## config.mk

```make
export PLATFORM = asap7
export DESIGN_NAME = tx_burst_sched
export DESIGN_NICKNAME = d
export VERILOG_FILES = /design/src/rtl/tx_burst_sched.sv
export SDC_FILE = /design/constraint.sdc
export NUM_CORES = 1
export LEC_CHECK = 0
export BUFFER_PORTS_ARGS = -buffer_cell BUFx2_ASAP7_75t_R
export CAP_MARGIN = 20
export CELL_PAD_IN_SITES_DETAIL_PLACEMENT = 0
export CELL_PAD_IN_SITES_GLOBAL_PLACEMENT = 1
export CORE_ASPECT_RATIO = 2
export CORE_MARGIN = 1.5
export CORE_UTILIZATION = 44
export CORNER = BC
export DETAILED_ROUTE_END_ITERATION = 10
export PLACE_DENSITY = 0.84
export SETUP_SLACK_MARGIN = 2.0
export SLEW_MARGIN = 0
export SYNTH_ARGS = -nofsm -noshare
export SYNTH_HDL_FRONTEND = slang
export SYNTH_SLANG_ARGS = --single-unit
export TNS_END_PERCENT = 20
```

## constraint.sdc

```tcl
# times in ps, capacitances in fF
create_clock -name clk -period 223 [get_ports clk]
set_input_delay 0 -clock clk [delete_from_list [all_inputs] [get_ports clk]]
set_output_delay 0 -clock clk [all_outputs]
set_load 2 [all_outputs]
```

## src/rtl/tx_burst_sched.sv

```systemverilog
// tx_burst_sched: frames a TX burst as preamble, payload and guard I/Q phases through one output register.
// Optional statistics ports are compiled in with `define TX_BURST_SCHED_STATS_EN.
module tx_burst_sched #(
  parameter int                        DATA_W  = 16,
  parameter int                        LEN_W   = 12,
  parameter logic signed [DATA_W-1:0]  PRE_AMP = 16'sd8192
) (
  input  logic                     clk,
  input  logic                     reset_n,
  input  logic                     start,
  input  logic                     abort,
  input  logic [LEN_W-1:0]         pre_len,
  input  logic [LEN_W-1:0]         pay_len,
  input  logic [LEN_W-1:0]         guard_len,
  input  logic signed [DATA_W-1:0] in_i,
  input  logic signed [DATA_W-1:0] in_q,
  input  logic                     in_valid,
  output logic                     in_ready,
  output logic signed [DATA_W-1:0] dout_i,
  output logic signed [DATA_W-1:0] dout_q,
  output logic                     dout_valid,
  input  logic                     dout_ready,
  output logic                     busy,
  output logic                     done,
  output logic                     underflow
`ifdef TX_BURST_SCHED_STATS_EN
  ,
  output logic [31:0]              sent_cnt,
  output logic [15:0]              uflow_cnt
`endif
);

  typedef enum logic [2:0] {S_IDLE, S_PRE, S_PAY, S_GUARD, S_DRAIN} state_t;

  state_t                     state_q, state_d, next_phase;
  logic [LEN_W-1:0]           cnt_q, cnt_d;
  logic [LEN_W-1:0]           pre_len_q, pre_len_d;
  logic [LEN_W-1:0]           pay_len_q, pay_len_d;
  logic [LEN_W-1:0]           guard_len_q, guard_len_d;
  logic                       sign_q, sign_d;
  logic signed [DATA_W-1:0]   dout_i_q, dout_i_d;
  logic signed [DATA_W-1:0]   dout_q_q, dout_q_d;
  logic                       dout_valid_q, dout_valid_d;
  logic                       busy_q, busy_d;
  logic                       done_q, done_d;
  logic                       underflow_q, underflow_d;
  logic                       load_en;

  // First phase with a non-zero length among the remaining ones; DRAIN if none.
  function automatic state_t pick_phase(input logic [LEN_W-1:0] p,
                                        input logic [LEN_W-1:0] y,
                                        input logic [LEN_W-1:0] g);
    state_t s;
    s = S_DRAIN;
    if (g != '0) s = S_GUARD;
    if (y != '0) s = S_PAY;
    if (p != '0) s = S_PRE;
    return s;
  endfunction

  function automatic logic [LEN_W-1:0] phase_len(input state_t s,
                                                 input logic [LEN_W-1:0] p,
                                                 input logic [LEN_W-1:0] y,
                                                 input logic [LEN_W-1:0] g);
    logic [LEN_W-1:0] l;
    case (s)
      S_PRE:   l = p;
      S_PAY:   l = y;
      S_GUARD: l = g;
      default: l = '0;
    endcase
    return l;
  endfunction

  always_comb begin
    load_en      = !dout_valid_q || dout_ready;
    in_ready     = (state_q == S_PAY) && load_en;
    state_d      = state_q;
    next_phase   = S_DRAIN;
    cnt_d        = cnt_q;
    pre_len_d    = pre_len_q;
    pay_len_d    = pay_len_q;
    guard_len_d  = guard_len_q;
    sign_d       = sign_q;
    dout_i_d     = dout_i_q;
    dout_q_d     = dout_q_q;
    // A sample taken downstream empties the register unless a new one loads below.
    dout_valid_d = dout_valid_q && !dout_ready;
    done_d       = 1'b0;
    underflow_d  = 1'b0;

    if (abort && (state_q != S_IDLE)) begin
      state_d      = S_IDLE;
      cnt_d        = '0;
      dout_valid_d = 1'b0;
    end else begin
      case (state_q)
        S_IDLE: begin
          if (start && !abort) begin
            pre_len_d   = pre_len;
            pay_len_d   = pay_len;
            guard_len_d = guard_len;
            next_phase  = pick_phase(pre_len, pay_len, guard_len);
            state_d     = next_phase;
            cnt_d       = phase_len(next_phase, pre_len, pay_len, guard_len);
            sign_d      = 1'b0;
          end
        end
        S_PRE: begin
          if (load_en) begin
            dout_i_d     = sign_q ? -PRE_AMP : PRE_AMP;
            dout_q_d     = '0;
            dout_valid_d = 1'b1;
            sign_d       = !sign_q;
            cnt_d        = cnt_q - LEN_W'(1);
            if (cnt_q == LEN_W'(1)) begin
              next_phase = pick_phase('0, pay_len_q, guard_len_q);
              state_d    = next_phase;
              cnt_d      = phase_len(next_phase, '0, pay_len_q, guard_len_q);
            end
          end
        end
        S_PAY: begin
          if (load_en) begin
            if (in_valid) begin
              dout_i_d     = in_i;
              dout_q_d     = in_q;
              dout_valid_d = 1'b1;
              cnt_d        = cnt_q - LEN_W'(1);
              if (cnt_q == LEN_W'(1)) begin
                next_phase = pick_phase('0, '0, guard_len_q);
                state_d    = next_phase;
                cnt_d      = phase_len(next_phase, '0, '0, guard_len_q);
              end
            end else begin
              // Starved: report it and leave a bubble rather than inventing a sample.
              underflow_d  = 1'b1;
              dout_valid_d = 1'b0;
            end
          end
        end
        S_GUARD: begin
          if (load_en) begin
            dout_i_d     = '0;
            dout_q_d     = '0;
            dout_valid_d = 1'b1;
            cnt_d        = cnt_q - LEN_W'(1);
            if (cnt_q == LEN_W'(1)) begin
              state_d = S_DRAIN;
              cnt_d   = '0;
            end
          end
        end
        S_DRAIN: begin
          if (load_en) begin
            state_d = S_IDLE;
            done_d  = 1'b1;
          end
        end
        default: state_d = S_IDLE;
      endcase
    end

    busy_d = (state_d != S_IDLE);
  end

  always_ff @(posedge clk or negedge reset_n) begin
    if (!reset_n) begin
      state_q      <= S_IDLE;
      cnt_q        <= '0;
      pre_len_q    <= '0;
      pay_len_q    <= '0;
      guard_len_q  <= '0;
      sign_q       <= 1'b0;
      dout_i_q     <= '0;
      dout_q_q     <= '0;
      dout_valid_q <= 1'b0;
      busy_q       <= 1'b0;
      done_q       <= 1'b0;
      underflow_q  <= 1'b0;
    end else begin
      state_q      <= state_d;
      cnt_q        <= cnt_d;
      pre_len_q    <= pre_len_d;
      pay_len_q    <= pay_len_d;
      guard_len_q  <= guard_len_d;
      sign_q       <= sign_d;
      dout_i_q     <= dout_i_d;
      dout_q_q     <= dout_q_d;
      dout_valid_q <= dout_valid_d;
      busy_q       <= busy_d;
      done_q       <= done_d;
      underflow_q  <= underflow_d;
    end
  end

  assign dout_i     = dout_i_q;
  assign dout_q     = dout_q_q;
  assign dout_valid = dout_valid_q;
  assign busy       = busy_q;
  assign done       = done_q;
  assign underflow  = underflow_q;

`ifdef TX_BURST_SCHED_STATS_EN
  logic [31:0] sent_cnt_q, sent_cnt_d;
  logic [15:0] uflow_cnt_q, uflow_cnt_d;

  always_comb begin
    sent_cnt_d  = sent_cnt_q + 32'(dout_valid_q && dout_ready);
    uflow_cnt_d = uflow_cnt_q;
    if (underflow_d && (uflow_cnt_q != 16'hFFFF)) uflow_cnt_d = uflow_cnt_q + 16'd1;
  end

  always_ff @(posedge clk or negedge reset_n) begin
    if (!reset_n) begin
      sent_cnt_q  <= '0;
      uflow_cnt_q <= '0;
    end else begin
      sent_cnt_q  <= sent_cnt_d;
      uflow_cnt_q <= uflow_cnt_d;
    end
  end

  assign sent_cnt  = sent_cnt_q;
  assign uflow_cnt = uflow_cnt_q;
`endif

endmodule

```

# Word level (Yosys, flattened, before mapping)

Index checks and enable logic that the tools add are counted.

Flip-flop bits (word level): 76
Bits in latches: 0
Memory bits (writable): 0
ROM bits: 0
Input bits: 74
Output and inout port bits: 37
Logic and storage cells: 127
Memories: 0

Add/sub/neg operators: 1
Multipliers: 0
Div/mod/pow operators: 0
$lt $le $gt $ge: 0
Equality and inequality tests: 22
Shifts and indexed selects: 0
Muxes and demuxes: 65
Bitwise operators: 1
Reductions and logical operators: 27

Operators by type and width:

| kind                  | count |
|---|---|
| $mux 12               | 10 |
| $mux 16               | 7 |
| $mux 3                | 27 |
| $reduce_bool 12->1    | 5 |
| $pmux 12 s4           | 1 |
| $pmux 16 s3           | 1 |
| $pmux 12 s3           | 1 |
| $pmux 16 s2           | 1 |
| $pmux 12 s2           | 1 |
| $eq 3x2->1 const B    | 7 |
| $pmux 3 s5            | 1 |
| $mux 1                | 13 |
| $eq 12x1->1 const B   | 1 |
| $reduce_and 6->1      | 2 |
| $sub 12x1->12 const B | 1 |
| $ne 2x2->1 const B    | 5 |
| $ne 3x3->1 const B    | 3 |
| $reduce_bool 3->1     | 3 |
| $eq 3x1->1 const B    | 2 |
| $ne 3x2->1 const B    | 2 |
| $reduce_and 5->1      | 1 |
| $reduce_bool 5->1     | 1 |
| $logic_and 1x1->1     | 4 |
| $logic_not 1->1       | 4 |
| other kinds (10)      | 12 |

# Logic depth before layout (Yosys ltp)

Gate-level depths: netlist (run 1).

Word-level depth: 14
Depth in mapped cells: 8
Mapped depth without buffers: 6

# Worst setup path before layout (run 1)

OpenSTA, ideal clock, no wires.

Kind: register -> register
Start: register state_q[1]
End: register cnt_q[0]
Library setup time: 14.7 ps
Arrival time: 196.6 ps
Slack: 11.7 ps
Cell stages (with the launch flop): 9
Period minus slack after synthesis: 211.3 ps
Cell sequence: DFFASRHQNx1 BUFx4f INVx2 AND4x1 AO21x1 AOI221x1 BUFx3 NOR2x1 AO21x1

Word-level cells in the longest chain between the ends: 4

Ends and longest elaborated chain:

| item                                         | RTL line | RTL |
|---|---|---|
| from (decl)                                  | 35       | `state_t state_q, state_d, next_phase;` |
| from (signal assigned)                       | 182      | `state_q <= state_d;` |
| $reduce_bool 3->1                            | 92       | `if (abort && (state_q != S_IDLE)) begin` |
| $logic_and 1x1->1                            | 92       |  |
| $ne 3x3->1 (no line) (tied with other cells) | --       |  |
| $reduce_and 6->1 (no line)                   | --       |  |
| to (signal assigned)                         | 183      | `cnt_q <= cnt_d;` |
| to (decl)                                    | 36       | `logic [LEN_W-1:0] cnt_q, cnt_d;` |

Parallel ways exist; a longest one is shown, timed or not.
A chain may end at the register's enable or synchronous reset.

# Worst setup path after layout (run 1)

Start: register cnt_q[4]
End: register cnt_q[1]

Word-level cells in the longest chain between the ends: 6

Ends and longest elaborated chain:

| item          | RTL line      | RTL |
|---|---|---|
| $eq 12x1->1 * | 116, 130, 148 |  |
| $mux 12       | 130           | `if (cnt_q == LEN_W'(1)) begin` |
| $mux 12       | 125           | `if (in_valid) begin` |
| $mux 12       | 124           | `if (load_en) begin` |
| $pmux 12 s4 * | 97            | `case (state_q)` |
| $mux 12 *     | 92            |  |

Mark *: on every way between the ends. The rest lies on a longest branch, timed or not. The select of a mux whose other input is x is not followed.

==> results of run 1 <==
## metrics by stage
step	power [µW]	cells
finish	2620	994
global route	2700	994
global placement	2100	776
detailed placement	2110	776
CTS	2580	951
floorplan	1770	528
## worst max-delay path: cells and delay by family (launching register included)
family	cells	cell delay, ps
simple gates	2	69
flops	1	52
compound gates	3	63
buf+inv	1	16
## where the power goes
| part | internal, µW | switching [µW] | total, µW |
|---|---|---|---|
| logic | 760 | 707 | 1470 |
| registers | 672 | 139 | 811 |
| clock network | 170 | 172 | 342 |
| total | 1600 | 1020 | 2620 |
## cell usage after synthesis, drive strengths merged
library cell,instances
OR2,2
OAI22,9
AOI22,2
BUF,25
TIEHI,1
AND3,46
OR4,12
INV,65
AND2,9
AO32,4
AND4,14
NOR3,3
NAND3,2
AO221,23
AO21,63
OA21,14
OR3,5
AND5,5
NOR2,34
NAND2,11
XNOR2,4
XOR2,4
DFFASRHQN,76
AOI21,7
OA211,5
OAI21,4
AOI221,4
## cell families after synthesis
| group | share of synthesized area [%] |
|---|---|
| simple gates | 21.8 |
| compound gates | 23.5 |
| buf+inv | 7.65 |
| flops | 45.0 |
| xor+xnor | 2.00 |
| other cells | 0.0683 |
## worst max path at each step
stage	startpoint	endpoint	cells past startpoint
floorplan	state_q[1]	cnt_q[0]	8
global placement	state_q[1]	cnt_q[0]	6
detailed placement	state_q[1]	cnt_q[3]	6
CTS	state_q[0]	cnt_q[10]	6
global route	state_q[2]	busy	7
finish	cnt_q[4]	cnt_q[1]	6
## flip-flops by register name, indices dropped and copies added, names as in the netlist
register     cells
dout_i          16
dout_q          16
cnt_q           12
guard_len_q     12
pay_len_q       12
state_q          3
busy             1
done             1
dout_valid       1
sign_q           1
underflow        1
## what timing repair did
item,in CTS,in global routing
hold buffers,160,42
endpoints found under the hold margin,104,33
endpoints found under the setup margin,1,38
gates cloned,0,0
gates resized for setup,3,3
setup buffers,0,1
pin swaps,0,0
## metal layers
metal | up-vias | track usage (%)
M7 | - | 0
M2 | 3299 | 17.3
M3 | 443 | 23.2
M6 | 0 | 0
M1 | 2356 | -
M5 | 0 | 3.97
M4 | 71 | 2.60
## cell usage in the layout (no fill, tap or decap), types with 5 or more instances in the layout
| cell | count |
|---|---|
| BUFx2 | 314 |
| DFFASRHQNx1 | 76 |
| TIEHIx1 | 76 |
| INVx1 | 64 |
| AO21x1 | 62 |
| AND3x1 | 45 |
| NOR2x1 | 34 |
| BUFx3 | 31 |
| AO221x1 | 23 |
| OA21x2 | 14 |
| OR4x1 | 11 |
| AND4x1 | 10 |
| NAND2x1 | 10 |
| OAI22x1 | 9 |
| BUFx4 | 9 |
| BUFx6f | 9 |
| AND2x2 | 8 |
| AOI21x1 | 7 |
| OA211x2 | 5 |
## area by class of cell
type / instances / share of cell area [%]
Multi-Input combinational cell: 286 / 31.1
Clock inverter: 1 / 0.0749
Sequential cell: 76 / 29.6
Clock buffer: 14 / 1.63
Tie cell: 76 / 3.41
Inverter: 65 / 2.94
Tap cell: 124 / 3.71
Timing Repair Buffer: 352 / 27.5
==> results.md, run 1 <==
* Status: finished clean
* Core box area at 142 µm²
* Area contributors post-synth: DFFASRHQNx1, AO21x1, AND3x1
* Gr ovfl total at 0
* Vias in the first global route at 5,678
* Setup violators final at 0
* CTS tree: built
* End-of-flow core utilization at 68.6%
* Total negative slack at 0 ps
* Wire length on M2 at 567 µm
* Avg Cell Area, Syn at 0.141 µm²
* P_leak at 0.0497 µW
* Syn. warnings at 1
* Initial Util at 45.1%
* Min cycle time layout at 216 ps
* Top Layer Used: M5
* Post-DP HPWL at 1400 µm
* Slowest cell on the critical path: DFFASRHQNx1
* Data arrival, critical path at 250 ps
* Drt total wl at 1920 µm
* VDD IR max at 8750 µV
* Post-route design area at 97.4 µm²
* Root Driver: BUFx4
* # rows at 62
* Mapped Area at 64.0 µm²
* # fillers at 692
* DR WL M4 at 164 µm
* Clock latency on the worst-skew pair at 49 ps
* Netlist cell types at 36
* Worst path cell trace: AND5x2, AND4x2, AO32x1, INVx1, OA211x2, AOI21x1
* Multi-input gate area at 30.3 µm²
* Slew HR at 67.4%
* Synthesized instance count at 453
* Critical path type: reg -> reg
* Crit Reg-Reg Startpoint: cnt_q[4]
* Die area at 231 µm²
* R2R Path End: cnt_q[1]
* Setup WS post-layout at 7.06 ps
* Port bufs at 110
* Die span in x at 11.5 µm
* Max Clk Rate at 4630 MHz
* Reg2Reg Setup Slack at 7 ps
* Routability Congestion at 0.569
* First-pass GRT wire length at 2920 µm
* Antenna-violating nets left at 0
* Pre-CTS setup slack at 7.89 ps
* DRC violations left at 0
* Nets at 940
* WL/cell at 1.93 µm
* Power Dens Cells at 26,900 mW/mm²
* Post-DR vias/cell at 6.21
* Area Overhead vs Synth at 52.1%
* Total CTS buffers at 9
* I/O pin cnt at 111
* CTS H-tree depth at 3
* Antenna diodes at 0
* Hold Worst Slack at 0.488 ps
* Via count at 6,169
* CP Launch Type: register
* Chip height at 20.1 µm
* Crit end category: register
* Worst r2r path cells at 6
* Max_cap viols at 0
* Detailed Route Iter0 Violations at 206
* Seq/Total Area, Yosys at 45.0%
* Total area of sequential cells at 28.8 µm²
* Drt pass-1 iters at 4
* Synth top area share at 45.0%
* Yosys top cell by area: DFFASRHQNx1
* Share of layout cells above drive strength 1 at 47.9%
* Clock skew at 3.79 ps
* Total clock sinks at 76
* Crit path largest cell delay at 52 ps
* Final Hold Viols at 0
* Least-Margin Pin Slew at 104 ps
* Unrepaired setup endpoints after global routing: false
* Largest fanout on the critical path at 5
* Fin crit share at 96.8%
* Total global routing track utilization at 9.80%
* Hold crit path type: in -> async
* CTS Buffer Depth at 2
* Worst endpoint required time at 257 ps
* Area after DPL at 80.7 µm²
* M3 wire len at 1100 µm
* Fin. max-slew vios at 0
* Pin count of the biggest net entering global routing at 36
* Yosys reg bits at 76
* Worst-path clk slew at 19 ps
Power figures use the tool's default switching activity.
==> inputs of run 2 (changes only) <==
Settings changed: CORE_UTILIZATION 44 to 47, PLACE_DENSITY 0.84 to 0.95.
Clock period 223 ps to 260 ps, I/O delays scaled along.
==> results.md, run 2 (synthesis results as in run 1) <==
* Chip height at 19.5 µm
* First-pass GRT wire length at 2810 µm
* Antenna-violating nets left at 0
* CTS tree: built
* Commonest non-fill, non-tap cell in the layout: BUFx2
* Total clock sinks at 76
* Worst endpoint required time at 260 ps
* Pin count of the biggest net entering global routing at 48
* Hold_buf cts at 154
* Post-DR vias/cell at 6.47
* Drt total wl at 1900 µm
* Port bufs at 110
* Wire length on M2 at 557 µm
* Gr ovfl total at 0
* Via count at 6,207
* Non-Filler Instances at 960
* Largest fanout on the critical path at 32
* Unrepaired setup endpoints after global routing: false
* CP Launch Type: register
* Nets at 909
* Final Hold Viols at 0
* R2R Path End: cnt_q[11]
* Core box area at 133 µm²
* Clock latency on the worst-skew pair at 49 ps
* Worst path top cell family by delay: buffers and inverters
* Placed cell count at 747
* Crit Reg-Reg Startpoint: state_q[1]
* P_leak at 0.0469 µW
* Crit path largest cell delay at 65 ps
* Power Dens Cells at 22,600 mW/mm²
* DRC violations left at 0
* Worst r2r path cells at 7
* Die span in x at 11.3 µm
* WHS Endpoint: pay_len_q[5]
* # fillers at 650
* Detailed Route Iter0 Violations at 167
* Reg2Reg Setup Slack at 13 ps
* Max Clk Rate at 3960 MHz
* Total area of sequential cells at 28.8 µm²
* Min cycle time layout at 252 ps
* Post-DP HPWL at 1320 µm
* Critical path type: reg -> out
* Slowest cell on the critical path: DFFASRHQNx1
* Die area at 219 µm²
* DR WL M4 at 164 µm
* # rows at 60
* CP Buf/Inv Count at 3
* Slew HR at 58.7%
* Setup bufs post-CTS at 0
* Worst path cell trace: INVx2, AND3x1, BUFx3, AND2x2, BUFx2
* Root Driver: BUFx4
* CTS Buffer Depth at 2
* Setup violators final at 0
* Hold Crit Start: pay_len[5]
* Drt pass-1 iters at 4
* Fin crit share at 97.0%
* Worst-path clk slew at 19 ps
* # resized after CTS at 0
* Total CTS buffers at 9
* CTS H-tree depth at 3
* Commonest cells after routing, fill and taps aside: BUFx2, DFFASRHQNx1, TIEHIx1, INVx1, AO21x1
* Clock skew at 3.82 ps
* Crit end category: primary output
* WL/cell at 1.98 µm
* Antenna diodes at 0
* Hold crit path type: in -> reg
* Routability Congestion at 0.539
* Multi-input gate area at 30.3 µm²
* Fin. max-slew vios at 0
* M3 wire len at 1090 µm
* Data arrival, critical path at 252 ps
* Total global routing track utilization at 10.0%
* Status: finished clean
* Critical path depth at 5
* I/O pin cnt at 111
* Total negative slack at 0 ps
* Share of layout cells above drive strength 1 at 45.7%
* Least-Margin Pin Slew at 132 ps
* Area Overhead vs Synth at 47.1%
* Max_cap viols at 0
* Top Layer Used: M5
* VDD IR max at 6030 µV
* Initial Util at 48.1%
* WHS Path Cells at 5
* Vias in the first global route at 5,653
## run 2: changes by cell type in the layout (fill, tap and decap cells not counted), moves of 3 or more
cell | before | now
BUFx3 | 31 | 11
BUFx8 | 3 | 0
BUFx6f | 9 | 3
BUFx2 | 314 | 310
## run 2: worst max-delay path by stage
stage,start,end
global route,state_q[1],in_ready
detailed placement,state_q[1],cnt_q[0]
global placement,state_q[1],cnt_q[3]
finish,state_q[1],in_ready
CTS,state_q[1],in_ready
floorplan,state_q[1],cnt_q[0]
## run 2: area by class of cell
| class | count | share of cell area (%) |
|---|---|---|
| clock inverters | 3 | 0.263 |
| clock buffers | 13 | 1.46 |
| repair buffers | 321 | 25.3 |
| well taps | 120 | 3.72 |
| flip-flops and latches | 76 | 30.6 |
| inverters | 65 | 3.03 |
| multi-input cells | 286 | 32.1 |
| tie cells | 76 | 3.53 |
## run 2: power breakdown
| part | total [µW] | internal [µW] | switching (µW) |
|---|---|---|---|
| combinational | 1100 | 561 | 542 |
| clock | 285 | 130 | 155 |
| sequential | 739 | 577 | 162 |
| total | 2130 | 1270 | 859 |
## run 2: worst reg2reg max path: cells and delay by family (launching register included)
family / cells / stage delay [ps]
and+or+nand+nor: 2 / 54
AOI/OAI and AO/OA: 3 / 66
buffers and inverters: 2 / 57
DFF: 1 / 65
## run 2: metal layers
| layer | vias to the layer above | GRT usage (%) |
|---|---|---|
| M2 | 3376 | 18.2 |
| M7 | - | 0 |
| M3 | 464 | 23.8 |
| M4 | 72 | 2.12 |
| M1 | 2295 | - |
| M6 | 0 | 0 |
| M5 | 0 | 3.83 |
## run 2: stage by stage
step	worst slack, ps	total power, µW	hold slack (ps)	cell area (µm²)	util, %
final	7.76	2130	1.09	94.2	70.8
after global routing	2.43	2190	0.169	94.2	70.8
after CTS	12.9	2100	-27.6	91.0	68.5
after detailed placement	22.8	1710	17.3	78.2	58.8
after global placement	26.2	1700	17.2	78.2	58.8
after floorplan	48.7	1520	-16.9	67.3	-
==> inputs of run 3 (changes only) <==
Settings changed: CORE_UTILIZATION 47 to 45, PLACE_DENSITY 0.95 to 0.94.
==> results.md, run 3 (synthesis results as in run 1) <==
* CTS tree: built
* Power Dens Cells at 22,500 mW/mm²
* M3 wire len at 989 µm
* Nets at 911
* Worst endpoint required time at 293 ps
* Min cycle time layout at 247 ps
* Total global routing track utilization at 9.22%
* Internal Pwr Total at 1280 µW
* Clock latency on the worst-skew pair at 49 ps
* Fin crit share at 95.1%
* Status: finished clean
* Max Clk Rate at 4050 MHz
* Max_cap viols at 0
* Root Driver: BUFx4
* Multi-input gate area at 30.3 µm²
* Core box area at 140 µm²
* # resized after CTS at 0
* Critical path type: reg -> reg
* Drt total wl at 1800 µm
* Unrepaired setup endpoints after global routing: false
* Commonest cells after routing, fill and taps aside: BUFx2, DFFASRHQNx1, TIEHIx1, INVx1, AO21x1
* Switching share of power at 39.8%
* Least-Margin Pin Slew at 115 ps
* Placed cell count at 749
* Post-route design area at 94.5 µm²
* Largest fanout on the critical path at 31
* DRC violations left at 0
* Hold_buf cts at 156
* Clock power frac at 14.4%
* Worst-path clk slew at 18 ps
* WL/cell at 1.86 µm
* End-of-flow core utilization at 67.5%
* Initial Util at 45.7%
* DR WL M4 at 165 µm
* Port bufs at 110
* Area after DPL at 78.1 µm²
* Hold crit path type: in -> reg
* Clock skew at 4.19 ps
* Total CTS buffers at 9
* Antenna diodes at 0
* Total clock sinks at 76
* Share of layout cells above drive strength 1 at 45.8%
* Die span in x at 11.4 µm
* Chip height at 19.9 µm
* Via count at 6,071
* Post-DP HPWL at 1240 µm
* I/O pin cnt at 111
* P_leak at 0.0470 µW
* Pin count of the biggest net entering global routing at 47
* # rows at 62
* Total area of sequential cells at 28.8 µm²
* Non-Filler Instances at 965
* Routability Congestion at 0.601
* # fillers at 672
* Setup violators final at 0
* Antenna-violating nets left at 0
* Vias in the first global route at 5,639
* Crit Reg-Reg Startpoint: state_q[1]
* Data arrival, critical path at 280 ps
* Area Overhead vs Synth at 47.6%
* Crit end category: register
* Fin. max-slew vios at 0
* Gr ovfl total at 0
* Die area at 227 µm²
* CP Launch Type: register
* Final Hold Viols at 0
* First-pass GRT wire length at 2740 µm
* Reg power frac at 35.0%
* CTS Buffer Depth at 2
* Switch Pwr at 845 µW
* CTS H-tree depth at 3
* Setup bufs post-CTS at 0
* Detailed Route Iter0 Violations at 220
* Logic pwr share at 50.7%
* Slew HR at 64.2%
* VDD IR max at 6280 µV
* Crit path from: state_q[1]
* Drt pass-1 iters at 4
* Wire length on M2 at 554 µm
* Commonest non-fill, non-tap cell in the layout: BUFx2
* Post-DR vias/cell at 6.29
* Hold Crit Start: start
* Total negative slack at 0 ps
==> run 3: cell types whose count changed in the layout (fill, tap and decap cells not counted) <==
cell,previous run,this run
BUFx2,310,311
BUFx3,11,9
BUFx8,0,2
INVx4,0,1
INVx5,1,0
==> run 3: power groups by stage <==
stage          Sequential [µW]  Clock (µW)  Combinational, µW
2_1_floorplan              708           0                808
3_3_place_gp               749           0                937
3_5_place_dp               749           0                943
4_1_cts                    739         304               1050
5_1_grt                    750         315               1120
6_report                   742         305               1080
==> run 3: final timing paths <==
path                                 to  slack [ps]  depth (start not counted)
setup / recovery             dout_q[13]          13                          8
hold / removal                   sign_q         0.5                          5
max in group asynchronous  pay_len_q[3]         217                          5
setup reg to reg             dout_q[13]          13                          8
min in group asynchronous     dout_i[4]          10                          6
hold reg to reg                cnt_q[9]          47                          1
==> run 3: worst max-delay path, stage by stage, from the launching register on <==
cell	delay (ps)
DFFASRHQNx1	66
INVx2	17
AND3x1	33
NAND2x1	14
AND4x1	25
BUFx6f	22
AND3x1	21
BUFx2	13
AO21x1	11
==> run 3: metal layers <==
layer / GRT usage [%] / share of wire, %
M3: 21.0 / 55
M6: 0 / 0
M7: 0 / 0
M4: 2.28 / 9.2
M5: 3.43 / 4.9
M2: 17.9 / 31
==> run 3: layout make-up <==
cell class / count / area share, %
Clock inverter: 3 / 0.247
Sequential cell: 76 / 30.5
Multi-Input combinational cell: 286 / 32.0
Timing Repair Buffer: 323 / 25.3
Clock buffer: 12 / 1.59
Tie cell: 76 / 3.52
Tap cell: 124 / 3.83
Inverter: 65 / 3.02
==> run 3: per-stage QoR <==
step                worst slack (ps)  total power [µW]  hold slack (ps)
floorplan                       48.7              1520            -16.9
global placement                34.2              1690             17.0
detailed placement              29.4              1690             17.2
CTS                             17.0              2100            -28.4
global route                    10.5              2180           -0.188
finish                          12.8              2120            0.524
